File: src/rtl/checkpoint_table.sv
// checkpoint_table: circular buffer of rename-map snapshots taken at branches, replayed on mispredict.
// Define CP_PERF_CNT_EN to add saturating perf counters (full-stall cycles, recall pulses).
`ifndef NUM_PR
`define NUM_PR 64
`endif

module cp_entry #(
  parameter int PR_W = 6
) (
  input  logic                  clk,
  input  logic                  reset,
  input  logic                  wr,
  input  logic                  set_done,
  input  logic                  clr,
  input  logic [31:0][PR_W-1:0] snap_in,
  output logic [31:0][PR_W-1:0] snap,
  output logic                  valid,
  output logic                  done
);
  // Flush/retire beats a same-cycle done mark; alloc never targets a live entry.
  always_ff @(posedge clk or negedge reset) begin
    if (!reset) begin
      valid <= 1'b0;
      done  <= 1'b0;
    end else if (clr) begin
      valid <= 1'b0;
      done  <= 1'b0;
    end else if (wr) begin
      valid <= 1'b1;
      done  <= 1'b0;
    end else if (set_done) begin
      done  <= 1'b1;
    end
  end

  always_ff @(posedge clk) begin
    if (wr) snap <= snap_in;
  end
endmodule

module checkpoint_table #(
  parameter int NUM_CP = 4,
  parameter int PR_W   = $clog2(`NUM_PR)
) (
  input  logic                        clk,
  input  logic                        reset,
  input  logic                        ext_stall,
  input  logic                        alloc_valid,
  input  logic [31:0][PR_W-1:0]       checkpointed_rmt,
  output logic                        alloc_ack,
  output logic [$clog2(NUM_CP)-1:0]   alloc_id,
  output logic                        full,
  input  logic                        resolve_valid,
  input  logic [$clog2(NUM_CP)-1:0]   resolve_id,
  input  logic                        resolve_mispred,
  output logic                        if_recall,
  output logic [31:0][PR_W-1:0]       recalled_rmt,
  output logic [$clog2(NUM_CP):0]     count
`ifdef CP_PERF_CNT_EN
  ,
  output logic [31:0]                 perf_full_cycles,
  output logic [31:0]                 perf_recalls
`endif
);
  localparam int ID_W  = $clog2(NUM_CP);
  localparam int CNT_W = ID_W + 1;

  logic [ID_W-1:0]  head, tail, head_n, tail_n, k_off;
  logic [CNT_W-1:0] count_n;
  logic             mispred_go, done_go, retire;

  logic [NUM_CP-1:0]                  ent_valid, ent_done, ent_wr, ent_set, ent_clr;
  logic [NUM_CP-1:0][31:0][PR_W-1:0]  ent_snap;

  // Resolves aimed at dead entries are dropped entirely.
  assign mispred_go = resolve_valid & resolve_mispred & ent_valid[resolve_id];
  assign done_go    = resolve_valid & ~resolve_mispred & ent_valid[resolve_id];
  assign k_off      = resolve_id - head;
  assign retire     = ent_valid[head] & ent_done[head] & ~(mispred_go & (resolve_id == head));

  assign alloc_ack  = alloc_valid & ~full & ~ext_stall & ~if_recall & ~(resolve_valid & resolve_mispred);
  assign alloc_id   = tail;

  // Age offset from head decides which entries a mispredict squashes (k and younger).
  for (genvar g = 0; g < NUM_CP; g++) begin : g_ent
    logic [ID_W-1:0] off;
    assign off        = ID_W'(g) - head;
    assign ent_wr[g]  = alloc_ack && (tail == ID_W'(g));
    assign ent_set[g] = done_go && (resolve_id == ID_W'(g));
    assign ent_clr[g] = (retire && (head == ID_W'(g))) || (mispred_go && (off >= k_off));

    cp_entry #(.PR_W(PR_W)) u_ent (
      .clk      (clk),
      .reset    (reset),
      .wr       (ent_wr[g]),
      .set_done (ent_set[g]),
      .clr      (ent_clr[g]),
      .snap_in  (checkpointed_rmt),
      .snap     (ent_snap[g]),
      .valid    (ent_valid[g]),
      .done     (ent_done[g])
    );
  end

  always_comb begin
    head_n  = head + ID_W'(retire);
    tail_n  = tail + ID_W'(alloc_ack);
    count_n = count + CNT_W'(alloc_ack) - CNT_W'(retire);
    if (mispred_go) begin
      tail_n  = resolve_id;
      count_n = {1'b0, k_off} - CNT_W'(retire);
    end
  end

  always_ff @(posedge clk or negedge reset) begin
    if (!reset) begin
      head      <= '0;
      tail      <= '0;
      count     <= '0;
      full      <= 1'b0;
      if_recall <= 1'b0;
      for (int i = 0; i < 32; i++) recalled_rmt[i] <= PR_W'(i);
    end else begin
      head      <= head_n;
      tail      <= tail_n;
      count     <= count_n;
      full      <= (count_n == CNT_W'(NUM_CP));
      if_recall <= mispred_go;
      if (mispred_go) recalled_rmt <= ent_snap[resolve_id];
    end
  end

`ifdef CP_PERF_CNT_EN
  always_ff @(posedge clk or negedge reset) begin
    if (!reset) begin
      perf_full_cycles <= '0;
      perf_recalls     <= '0;
    end else begin
      if (alloc_valid && full && (perf_full_cycles != '1)) perf_full_cycles <= perf_full_cycles + 32'd1;
      if (if_recall && (perf_recalls != '1))               perf_recalls     <= perf_recalls + 32'd1;
    end
  end
`endif

`ifndef SYNTHESIS
  a_resolve_live: assert property (@(posedge clk) disable iff (!reset)
    resolve_valid |-> ent_valid[resolve_id]);
`endif
endmodule

File: config.mk
export PLATFORM = asap7
export DESIGN_NAME = checkpoint_table
export DESIGN_NICKNAME = d
export VERILOG_FILES = /design/src/rtl/checkpoint_table.sv
export SDC_FILE = /design/constraint.sdc
export NUM_CORES = 1
export LEC_CHECK = 0
export BUFFER_PORTS_ARGS = -buffer_cell BUFx2_ASAP7_75t_R
export CORE_MARGIN = 0.75
export CORE_UTILIZATION = 55
export CORNER = BC
export CTS_BUF_LIST = BUFx4_ASAP7_75t_R BUFx8_ASAP7_75t_R
export DETAILED_ROUTE_END_ITERATION = 8
export GPL_TIMING_DRIVEN = 0
export PLACE_DENSITY = 0.76
export REMOVE_ABC_BUFFERS = 1
export SYNTH_ARGS = -nofsm -noshare
export SYNTH_HDL_FRONTEND = slang
export SYNTH_SLANG_ARGS = --single-unit
File: constraint.sdc
# times in ps, capacitances in fF
create_clock -name clk -period 500 [get_ports clk]
set_clock_uncertainty 5 [all_clocks]
set_input_delay 75 -clock clk [delete_from_list [all_inputs] [get_ports clk]]
set_output_delay 75 -clock clk [all_outputs]
set_load 1 [all_outputs]
== Word-level counts from Yosys, hierarchy flattened ==
Cells that the tools add are included.
Cells by class
  $lt $le $gt $ge: 6
  mux-type cells: 30
  bitwise gates (word level): 17
  add/sub/neg operators: 10
  div/mod/pow operators: 0
  shift-type cells: 0
  equal/unequal tests: 11
  multiply operators: 0
  reduce and logical (&&, ||, !) cells: 31
Operators by type and width (number)
  192-bit binary-select mux with 2-bit select: 1
  192-bit 2-to-1 mux: 1
  1-bit 2-to-1 mux: 23
  1-bit logical AND: 16
  2-bit equality test (second input constant): 6
  3-bit nonzero test: 4
  1-bit AND: 11
  2-bit >= comparator: 4
  2-bit nonzero test: 4
  1-bit binary-select mux with 2-bit select: 3
  2-bit by 1-bit equality test with 1-bit output (second input constant): 3
  2-bit logical NOT: 3
  2-bit by 3-bit < comparator with 1-bit output (second input constant): 2
  1-bit NOT: 6
  2-bit by 1-bit adder with 2-bit output: 2
  1-bit logical OR: 4
  1-bit by 2-bit subtractor with 2-bit output (first input constant): 2
  2-bit subtractor (first input constant): 2
  3-bit by 1-bit adder with 3-bit output: 1
  3-bit equality test (second input constant): 1
  3-bit 2-to-1 mux: 1
  2-bit by 1-bit subtractor with 3-bit output: 1
  3-bit by 1-bit subtractor with 3-bit output: 1
  2-bit equality test: 1
  2 further kinds: 2
Word-level totals
  ROM bits: 0
  memories kept: 0
  output and inout bits: 200
  bits in latches: 0
  register bits: 977
  bits in writable memories: 0
  logic and storage cells: 278
  input port bits: 200

== Depth between registers and ports, before layout ==
Gate-level depths: netlist (run 1).
  depth in word-level cells: 9
  gate-level depth with buffers: 12
  depth with buffers taken out: 10

== By module ==
Synthesis (run 1) repeated with hierarchy kept, for this count alone.
Second synthesis, totals
  cells, all modules: 5280
  area, all modules: 641.447 sq um
By module, submodules not included
  cp_entry: instances 4, cells each 819, area an instance 102.847 sq um, sequential area each 56.745 sq um
  checkpoint_table: instances 1, cells each 2004, area an instance 230.058 sq um, sequential area each 76.195 sq um

== Worst setup path before layout (run 1) ==
OpenSTA, ideal clock, no wires.
  kind: input-to-reg
  from: in resolve_id[0]
  to: reg full
  buffers on the path: 2
  library setup time: 14.9 ps
  arrival: 303.7 ps
  cell stages on the path: 12
  setup slack: 176.4 ps
  path through: BUFx2 -> XNOR2x2 -> NOR2x1 -> OA211x2 -> BUFx2 -> OA21x2 -> NOR3x1 -> FAx1 -> XNOR2x2 -> XNOR2x2 -> AND2x2 -> AND3x1
On the way
  word-level cells in the longest chain between the ends: 9
  elaborated cells on any way between the ends: 12
Ends and longest elaborated chain
  start, declared: line 54  | input logic [$clog2(NUM_CP)-1:0] resolve_id,
  1-bit binary-select mux with 2-bit select: line 76  | assign mispred_go = resolve_valid & resolve_mispred & ent_valid[resolve_id];
  1-bit 2-to-1 mux (implied by the code): line 76
  1-bit AND: line 76
  1-bit AND: line 79  | assign retire = ent_valid[head] & ent_done[head] & ~(mispred_go & (resolve_id == head));
  1-bit NOT: line 79
  1-bit AND: line 79
  3-bit by 1-bit subtractor with 3-bit output or 2-bit by 1-bit subtractor with 3-bit output (tied branches): line 108, 111
  3-bit 2-to-1 mux *: line 109  | if (mispred_go) begin
  net count_n[2]: line 69  | logic [CNT_W-1:0] count_n;
  3-bit equality test *: line 127  | full <= (count_n == CNT_W'(NUM_CP));
  end signal, assigned: line 127
  end, declared: line 52  | output logic full,
Mark *: on every way through the listed nets, which the timed path passes. The rest lies on a longest branch. The select of a mux whose other input is x is not followed.
A chain may end at the register's enable or synchronous reset.

== Worst setup path after layout (run 1) ==
  from: in resolve_id[0]
  to: reg recalled_rmt[153] (netlist bit)
On the way
  word-level cells in the longest chain between the ends: 3
  elaborated cells on any way between the ends: 5
Ends and longest elaborated chain
  1-bit binary-select mux with 2-bit select: line 76
  1-bit 2-to-1 mux (implied by the code): line 76
  1-bit AND: line 76
  end signal, assigned: line 129  | if (mispred_go) recalled_rmt <= ent_snap[resolve_id];
  end, declared: line 57  | output logic [31:0][PR_W-1:0] recalled_rmt,
Parallel ways exist; a longest one is shown, timed or not. The select of a mux whose other input is x is not followed.

==> results of run 1 <==
[worst paths after layout]
check                      slack [ps]                       end                    start  depth (start not counted)
setup / recovery                    3         recalled_rmt[153]            resolve_id[0]                         12
hold / removal                      9  g_ent[0].u_ent.snap[109]    checkpointed_rmt[109]                          2
setup reg to reg                   87  g_ent[1].u_ent.snap[190]                     full                         10
hold reg to reg                    40   g_ent[2].u_ent.snap[93]  g_ent[2].u_ent.snap[93]                          2
max in group asynchronous         311         recalled_rmt[115]                    reset                          5
min in group asynchronous          13          recalled_rmt[91]                    reset                          3
[logic make-up (layout without fill, tap and decap cells)]
kind of cell	count (synthesis)	count (layout)	synth area share, %
simple gates	1395	1395	19.6
xor+xnor	8	8	0.206
buf+inv	943	1247	9.70
fa+ha+maj	2	2	0.0537
other cells	1	209	0.00701
flops	977	977	48.6
compound gates	1375	1375	21.9
[what timing repair did]
item / in CTS / in global routing
setup endpoints to repair: 0 / 47
setup buffers: 0 / 0
hold buffers: 3 / 0
gates resized for setup: 0 / 4
hold endpoints to repair: 15 / 0
[report_power, final]
part           internal, uW  switching (uW)
clock network          1460            1050
registers              5720             932
logic                  2610            1860
[registers in the layout, summed over array words and instances (netlist names)]
signal and flops:
alloc_id 2, count 3, full 1, g_ent.u_ent.done 4, g_ent.u_ent.snap 768, g_ent.u_ent.valid 4, head 2, if_recall 1
recalled_rmt 192
[worst max-delay path, stage by stage]
cell and delay, ps:
BUFx8 21, BUFx16f 33, INVx2 39, AO211x2 29, AO21x2 45, BUFx16f 31, BUFx16f 19, BUFx16f 23
INVx4 24, BUFx16f 35, BUFx16f 25, OA21x2 36
[Yosys cell counts, drive strengths merged, types with 2 or more instances]
cell type	count
AOI21	4
OR4	5
DFFASRHQN	209
AND3	8
XNOR2	8
INV	593
AOI211	2
BUF	350
AO211	2
NOR3	3
AND2	195
NOR2	576
NAND2	395
OR2	6
OA21	199
OA211	394
DFFHQN	768
AO21	768
AO22	2
OR3	205
[layout make-up]
type,count,area (sq um)
clock inverter,15,1.02
inverter,593,26.1
multi-input combinational,2780,261
tap,311,9.07
fill,5734,442
sequential,977,303
tie,209,9.14
timing repair buffer,452,46.0
clock buffer,187,28.9
[per-layer routing]
layer	global-route usage [%]	up-vias	wire length (microns)
M7	0	-	0
M6	0	0	0
M5	3.39	0	551
M4	3.90	407	1470
M3	22.3	2288	5470
M2	28.0	22057	4670
M1	-	15889	-
[per-stage QoR]
stage	utilization, %	cells	cell area (sq um)	total power (uW)
2_1_floorplan	-	4559	599	11000
3_3_place_gp	56.6	5269	637	12500
3_5_place_dp	58.1	5319	654	11200
4_1_cts	60.8	5524	684	13700
5_1_grt	60.8	5524	684	14100
6_report	60.8	5524	684	13600
==> out/results.txt, run 1 <==
Lkg Pwr -> 0.401 uW
Critical-path maximum fanout -> 74
Post-synthesis sequential area ratio -> 48.6%
Fin. max-slew vios -> 16
Final Hold Vio Count -> 0
CTS tree -> done
Synth top area cells -> DFFHQNx1 (36%), DFFASRHQNx1 (13%), AO21x1 (9.9%), NOR2x1 (8.1%), OA211x2 (7.4%)
Final WS setup -> 3.31 ps
Total length of routed wires -> 12200 microns
Async set-reset flop share out of synthesis -> 21.4%
Final TNS setup -> 0 ps
Cells after Synth -> 4701
First-pass GRT wire length -> 18900 microns
P&R area growth vs syn -> 9.63%
Critical path endpoint category -> flip-flop
Hold Slack -> 8.94 ps
Vias post-DR -> 40641
Main synth FF type -> DFFHQNx1
Largest net degree at the start of global routing -> 123
Initial DRC Count -> 976
DRC -> 0
Minimum clock period -> 497 ps
Final #Nets -> 5322
RSZ-0062 raised after global routing -> no
Worst skew pair latency -> 76 ps
Startpoint Class -> primary input
# clock sinks -> 977
Max rail drop VDD -> 5120 uV
Cell Pwr Density -> 19900 nW/um^2
Most frequent cells in the layout -> DFFHQNx1 (768), AO21x1 (708), INVx1 (589)
Arrival @ worst endpoint -> 558 ps
Io pins -> 400
Vias in the first global route -> 36819
Die Width -> 35.2 microns
Clk root buf -> BUFx8
Critical path class -> in2reg
H-tree levels -> 3
RD Place Congestion -> 0.539
Crit path required time -> 561 ps
Max Cap Viol -> 0
CTS clk-pin slew, worst paths -> 15 ps
Synth warn -> 1
Synth area leader -> DFFHQNx1
HPWL Detailed -> 7210 microns
GR Overflow Total -> 0
Die Ht -> 35.2 microns
# diodes -> 0
Vias per inst -> 7.36
Worst-margin pin slew -> 333 ps
Cell area after synthesis -> 624 sq um
Core area -> 1130 sq um
DIE AREA -> 1240 sq um
Final setup viols -> 0
Row count -> 124
Synth top area share -> 35.9%
Synth Register Bits -> 977
Slew HR -> -3.99%
Period Utilization, post-route -> 99.3%
Tot GR Track Use -> 11.7%
FMAX -> 2010 MHz
Initial Util -> 55.4%
Routed Antenna Nets -> 0
Total CTS buffers -> 108
Avg Cell Area, Syn -> 0.133 sq um
Layout cell share with drive strength beyond 1 -> 29.3%
Wirelength per Cell -> 2.20 microns
Status -> finished, violations left
Cell variety after synth -> 37
Pre-CTS setup slack -> -64.2 ps
Bufs on Longest Clock Path -> 3
Hold WC Path Type -> in2reg
Port bufs -> 399
Most common cell after layout, fill and taps aside -> DFFHQNx1
Failing checks -> slew limit
Initial DRT Pass Iterations -> 4
(Power assumes the default switching activity.)
==> run 2: changes to the inputs <==
PLACE_DENSITY = 0.79   (was 0.76)
clock period = 415 ps   (was 500 ps; I/O delays follow)
==> out/results.txt, run 2 (same netlist as run 1, synthesis figures left out) <==
Status -> finished, violations left
Failing checks -> setup timing
Most flops, register -> g_ent.u_ent.snap
Wirelength per Cell -> 2.17 microns
First-pass GRT wire length -> 19300 microns
WL M4 -> 1610 microns
Most common cell after layout, fill and taps aside -> DFFHQNx1
Critical-path maximum fanout -> 104
# diodes -> 0
Tot GR Track Use -> 11.8%
Crit path required time -> 479 ps
Hold Path End -> g_ent[0].u_ent.snap[165]
M3 wire length -> 5740 microns
Worst skew pair latency -> 76 ps
Max Cap Viol -> 0
Minimum clock period -> 449 ps
Critical path cell sequence -> BUFx8 -> BUFx16f -> BUFx24 -> BUFx16f -> BUFx16f -> OA211x2 -> OR3x1 -> OA21x2
Number of flip-flops in the largest register -> 768
Pwr Total -> 16500 uW
Critical path endpoint category -> flip-flop
Die Ht -> 35.2 microns
Worst R2R Path Depth -> 9
Startpoint Class -> primary input
Reg-to-reg slack, setup -> 9 ps
WHS Path Cells -> 3
# clock sinks -> 977
Routed Antenna Nets -> 0
Initial Util -> 55.4%
Final #Nets -> 5518
Initial DRC Count -> 965
Row count -> 124
P&R area growth vs syn -> 12.0%
Die Width -> 35.2 microns
Vias in the first global route -> 37704
Largest regs -> g_ent.u_ent.snap: 768 flops, recalled_rmt: 192 flops
Cell Pwr Density -> 23600 nW/um^2
Final instance area -> 699 sq um
Final WS setup -> -34.0 ps
Initial DRT Pass Iterations -> 4
Largest net degree at the start of global routing -> 132
Post-DP Area -> 653 sq um
Vias post-DR -> 41902
Final setup viols -> 16
Slew HR -> 1.45%
H-tree levels -> 3
Hold WC Path Type -> in2reg
Final Hold Vio Count -> 0
HPWL Detailed -> 7160 microns
Startpoint of the worst hold path -> checkpointed_rmt[165]
Lkg Pwr -> 0.409 uW
Most frequent cells in the layout -> DFFHQNx1 (768), AO21x1 (709), BUFx2 (591)
Core area -> 1130 sq um
Crit path top cell by count -> BUFx16f
Bufs on Longest Clock Path -> 3
GR Overflow Total -> 0
Worst-margin pin slew -> 315 ps
Vias per inst -> 7.32
FF-to-FF Start -> full
FMAX -> 2230 MHz
Max rail drop VDD -> 5700 uV
CTS clk-pin slew, worst paths -> 12 ps
Total CTS buffers -> 108
Port bufs -> 399
Clk root buf -> BUFx8
Layout cell share with drive strength beyond 1 -> 31.9%
RD Place Congestion -> 0.537
RSZ-0062 raised after global routing -> no
R2r endpoint -> g_ent[0].u_ent.snap[171]
Period Utilization, post-route -> 108%
DRC -> 0
Fill cells -> 5426
Arrival @ worst endpoint -> 513 ps
Critical path class -> in2reg
Crit-path slowest cell -> OA211x2
Total length of routed wires -> 12400 microns
WL M2 -> 4670 microns
CTS tree -> done
Worst path max stage delay -> 65 ps
Io pins -> 400
Fin. max-slew vios -> 0
DIE AREA -> 1240 sq um
-- run 2: cell types whose count changed in the layout (fill, tap and decap cells not counted), sizes merged --
cell / previous run / this run
INV: 608 / 610
AO21: 768 / 769
CKINVDC: 0 / 2
AND3: 8 / 9
BUF: 639 / 831
-- run 2: layer usage --
| layer | vias up | global-route usage, % |
|---|---|---|
| M6 | 0 | 0 |
| M5 | 2 | 2.48 |
| M1 | 16287 | - |
| M7 | - | 0 |
| M2 | 22568 | 29.2 |
| M3 | 2632 | 23.1 |
| M4 | 413 | 3.32 |
-- run 2: critical path, delay by kind of cell --
kind	cells	cell delay (ps)
buffers and inverters	5	167
AOI/OAI and AO/OA	2	78
and+or+nand+nor	1	22
-- run 2: metrics by stage --
| stage | util, % | worst slack (ps) | instances | setup TNS [ps] | hold slack [ps] |
|---|---|---|---|---|---|
| 2_1_floorplan | - | -1177 | 4559 | -685553 | 31.5 |
| 3_3_place_gp | 56.6 | -2832 | 5269 | -1243170 | 39.5 |
| 3_5_place_dp | 58.0 | -139 | 5317 | -20497 | 39.5 |
| 4_1_cts | 62.0 | 7.76 | 5717 | 0 | 0.177 |
| 5_1_grt | 62.1 | 3.10 | 5722 | 0 | 1.69 |
| 6_report | 62.1 | -34.0 | 5722 | -400 | 8.57 |
-- run 2: power by group --
group	internal (uW)	switching [uW]
clock	1760	1280
combinational	3170	2270
sequential	6900	1130
total	11800	4680
-- run 2: area by class of cell --
type                            instances  area, sq um  area share [%]
Clock buffer                          185         28.6            4.10
Clock inverter                         19         1.60           0.229
Inverter                              593         26.4            3.78
Multi-Input combinational cell       2782          261            37.4
Sequential cell                       977          303            43.4
Tap cell                              311         9.07            1.30
Tie cell                              209         9.14            1.31
Timing Repair Buffer                  646         60.0            8.58
-- run 2: how the worst max path moves through the flow --
stage	startpoint	endpoint	slack, ps	cells past startpoint
floorplan	resolve_id[1]	recalled_rmt[0]	-1177	5
global placement	resolve_id[0]	recalled_rmt[146]	-2832	6
detailed placement	resolve_id[1]	recalled_rmt[135]	-139	11
CTS	resolve_id[1]	recalled_rmt[146]	8	11
global route	full	g_ent[0].u_ent.snap[182]	3	9
finish	resolve_id[0]	recalled_rmt[115]	-34	8
-- run 2: timing repair --
| item | CTS | global route |
|---|---|---|
| setup buffers | 0 | 2 |
| hold buffers | 195 | 0 |
| setup endpoints to repair | 153 | 142 |
| resized for setup | 7 | 7 |
| endpoints found under the hold margin | 604 | 0 |
| pin swaps | 1 | 3 |
| gates cloned | 1 | 3 |
==> run 3: changes to the inputs <==
CORE_ASPECT_RATIO = 0.5   (was not set)
CORE_UTILIZATION = 25   (was 55)
PLACE_DENSITY = not set   (was 0.79)
==> out/results.txt, run 3 (same netlist as run 1, synthesis figures left out) <==
Final Non-Filler Cells -> 5858
Critical path cell sequence -> BUFx8 -> BUFx24 -> AND2x4 -> AO211x2 -> AO21x2 -> BUFx16f -> CKINVDCx16 -> BUFx16f -> BUFx16f -> OA21x2
Total length of routed wires -> 14400 microns
Critical-path maximum fanout -> 94
Die Width -> 72.2 microns
Fin. max-slew vios -> 0
Switch share -> 28.4%
Largest regs -> g_ent.u_ent.snap: 768 flops, recalled_rmt: 192 flops
Most common cell after layout, fill and taps aside -> DFFHQNx1
Final #Nets -> 5572
Cell Pwr Density -> 23500 nW/um^2
Crit path top cell by count -> BUFx16f
Fill cells -> 10903
Layout cell share with drive strength beyond 1 -> 32.6%
DRC -> 0
Slew HR -> 21.7%
H-tree levels -> 3
WHS Path Cells -> 3
Comb pwr share -> 33.2%
Core area -> 2480 sq um
Vias per inst -> 7.17
Io pins -> 400
Critical path class -> in2reg
Crit path required time -> 468 ps
RSZ-0062 raised after global routing -> no
CTS clk-pin slew, worst paths -> 12 ps
Most frequent cells in the layout -> DFFHQNx1 (768), AO21x1 (709), BUFx2 (627)
Vias in the first global route -> 37186
CP top delay family -> buffers and inverters
Initial DRT Pass Iterations -> 4
Initial Util -> 25.2%
Hold Slack -> 9.36 ps
Startpoint Class -> primary input
Max rail drop VDD -> 5030 uV
Row count -> 130
M3 wire length -> 7140 microns
Pre-CTS setup slack -> -185 ps
Most flops, register -> g_ent.u_ent.snap
Arrival @ worst endpoint -> 465 ps
Worst-margin pin slew -> 250 ps
Worst path max stage delay -> 45 ps
GR Overflow Total -> 0
RD Place Congestion -> 0.530
Switching pwr -> 4730 uW
Clock network fraction of total power -> 18.7%
DIE AREA -> 2660 sq um
WL M2 -> 5480 microns
Cell count after placement -> 5403
Wirelength per Cell -> 2.46 microns
FMAX -> 2430 MHz
Hold WC Path Type -> in2reg
Status -> complete, no violations
Routed Antenna Nets -> 0
Final Util -> 28.6%
Lkg Pwr -> 0.415 uW
Period Utilization, post-route -> 99.3%
Final instance area -> 708 sq um
# diodes -> 0
# clock sinks -> 977
Crit-path slowest cell -> BUFx24
Largest net degree at the start of global routing -> 123
Worst R2R Path Depth -> 9
Max Cap Viol -> 0
CP Depth -> 10
Final Hold Vio Count -> 0
Vias post-DR -> 42009
Minimum clock period -> 412 ps
Critical path endpoint category -> flip-flop
Total CTS buffers -> 109
Initial DRC Count -> 977
Die Ht -> 36.8 microns
Bufs on Longest Clock Path -> 3
Int Power -> 11900 uW
Number of flip-flops in the largest register -> 768
Worst skew pair latency -> 77 ps
First-pass GRT wire length -> 21100 microns
Tot GR Track Use -> 6.27%
CTS tree -> done
Clk root buf -> BUFx8
HPWL Detailed -> 8610 microns
Port bufs -> 399
Final WS setup -> 3.05 ps
Register share of total power -> 48.2%
P&R area growth vs syn -> 13.5%
WL M4 -> 815 microns
Post-DP Area -> 657 sq um
CP bufs+invs -> 6
Final setup viols -> 0
[run 3: routing by layer]
metal,vias up,GRT usage (%),share of wire (%)
M1,16394,-,-
M2,23181,13.6,38
M3,1770,13.4,50
M4,659,1.02,5.7
M5,5,2.53,6.8
M6,0,0,0.021
M7,-,0,0
[run 3: path summary, 6_finish.rpt]
check	from	slack [ps]	end
max in group asynchronous	reset	209	recalled_rmt[30]
hold / removal	checkpointed_rmt[139]	9	g_ent[0].u_ent.snap[139]
setup / recovery	resolve_id[0]	3	recalled_rmt[32]
hold reg to reg	g_ent[2].u_ent.snap[180]	40	g_ent[2].u_ent.snap[180]
min in group asynchronous	reset	14	recalled_rmt[82]
setup reg to reg	full	7	g_ent[0].u_ent.snap[115]
[run 3: layout make-up]
type	instances	area (sq um)	area share, %
Sequential cell	977	303	42.8
Multi-Input combinational cell	2781	261	36.9
Timing Repair Buffer	699	66.2	9.35
Clock buffer	194	29.7	4.20
Inverter	593	26.5	3.74
Tap cell	392	11.4	1.61
Tie cell	209	9.14	1.29
Clock inverter	12	0.846	0.119
Timing Repair inverter	1	0.117	0.0165
[run 3: worst min-delay path: cells and delay by family]
family                 cells  cell delay, ps
AO/OA/AOI/OAI              1              15
buffers and inverters      2              25
[run 3: repair_timing]
item | CTS | global route
pin swaps | 2 | 3
hold endpoints to repair | 657 | 0
hold buffers | 231 | 0
cloned | 5 | 7
setup endpoints to repair | 197 | 198
setup buffers | 3 | 2
gates resized for setup | 14 | 4
[run 3: power by group through the flow]
stage          clock [uW]  combinational [uW]  sequential [uW]
6_report             3100                5520             8010
3_3_place_gp            0                7080             8150
2_1_floorplan           0                5180             8040
4_1_cts              3130                5510             8020
5_1_grt              3250                5800             8110
3_5_place_dp            0                5410             8120
[run 3: through the flow]
step	power, uW	setup TNS (ps)
2_1_floorplan	13200	-685553
3_3_place_gp	15200	-1438070
3_5_place_dp	13500	-28425
4_1_cts	16700	0
5_1_grt	17200	0
6_report	16600	0
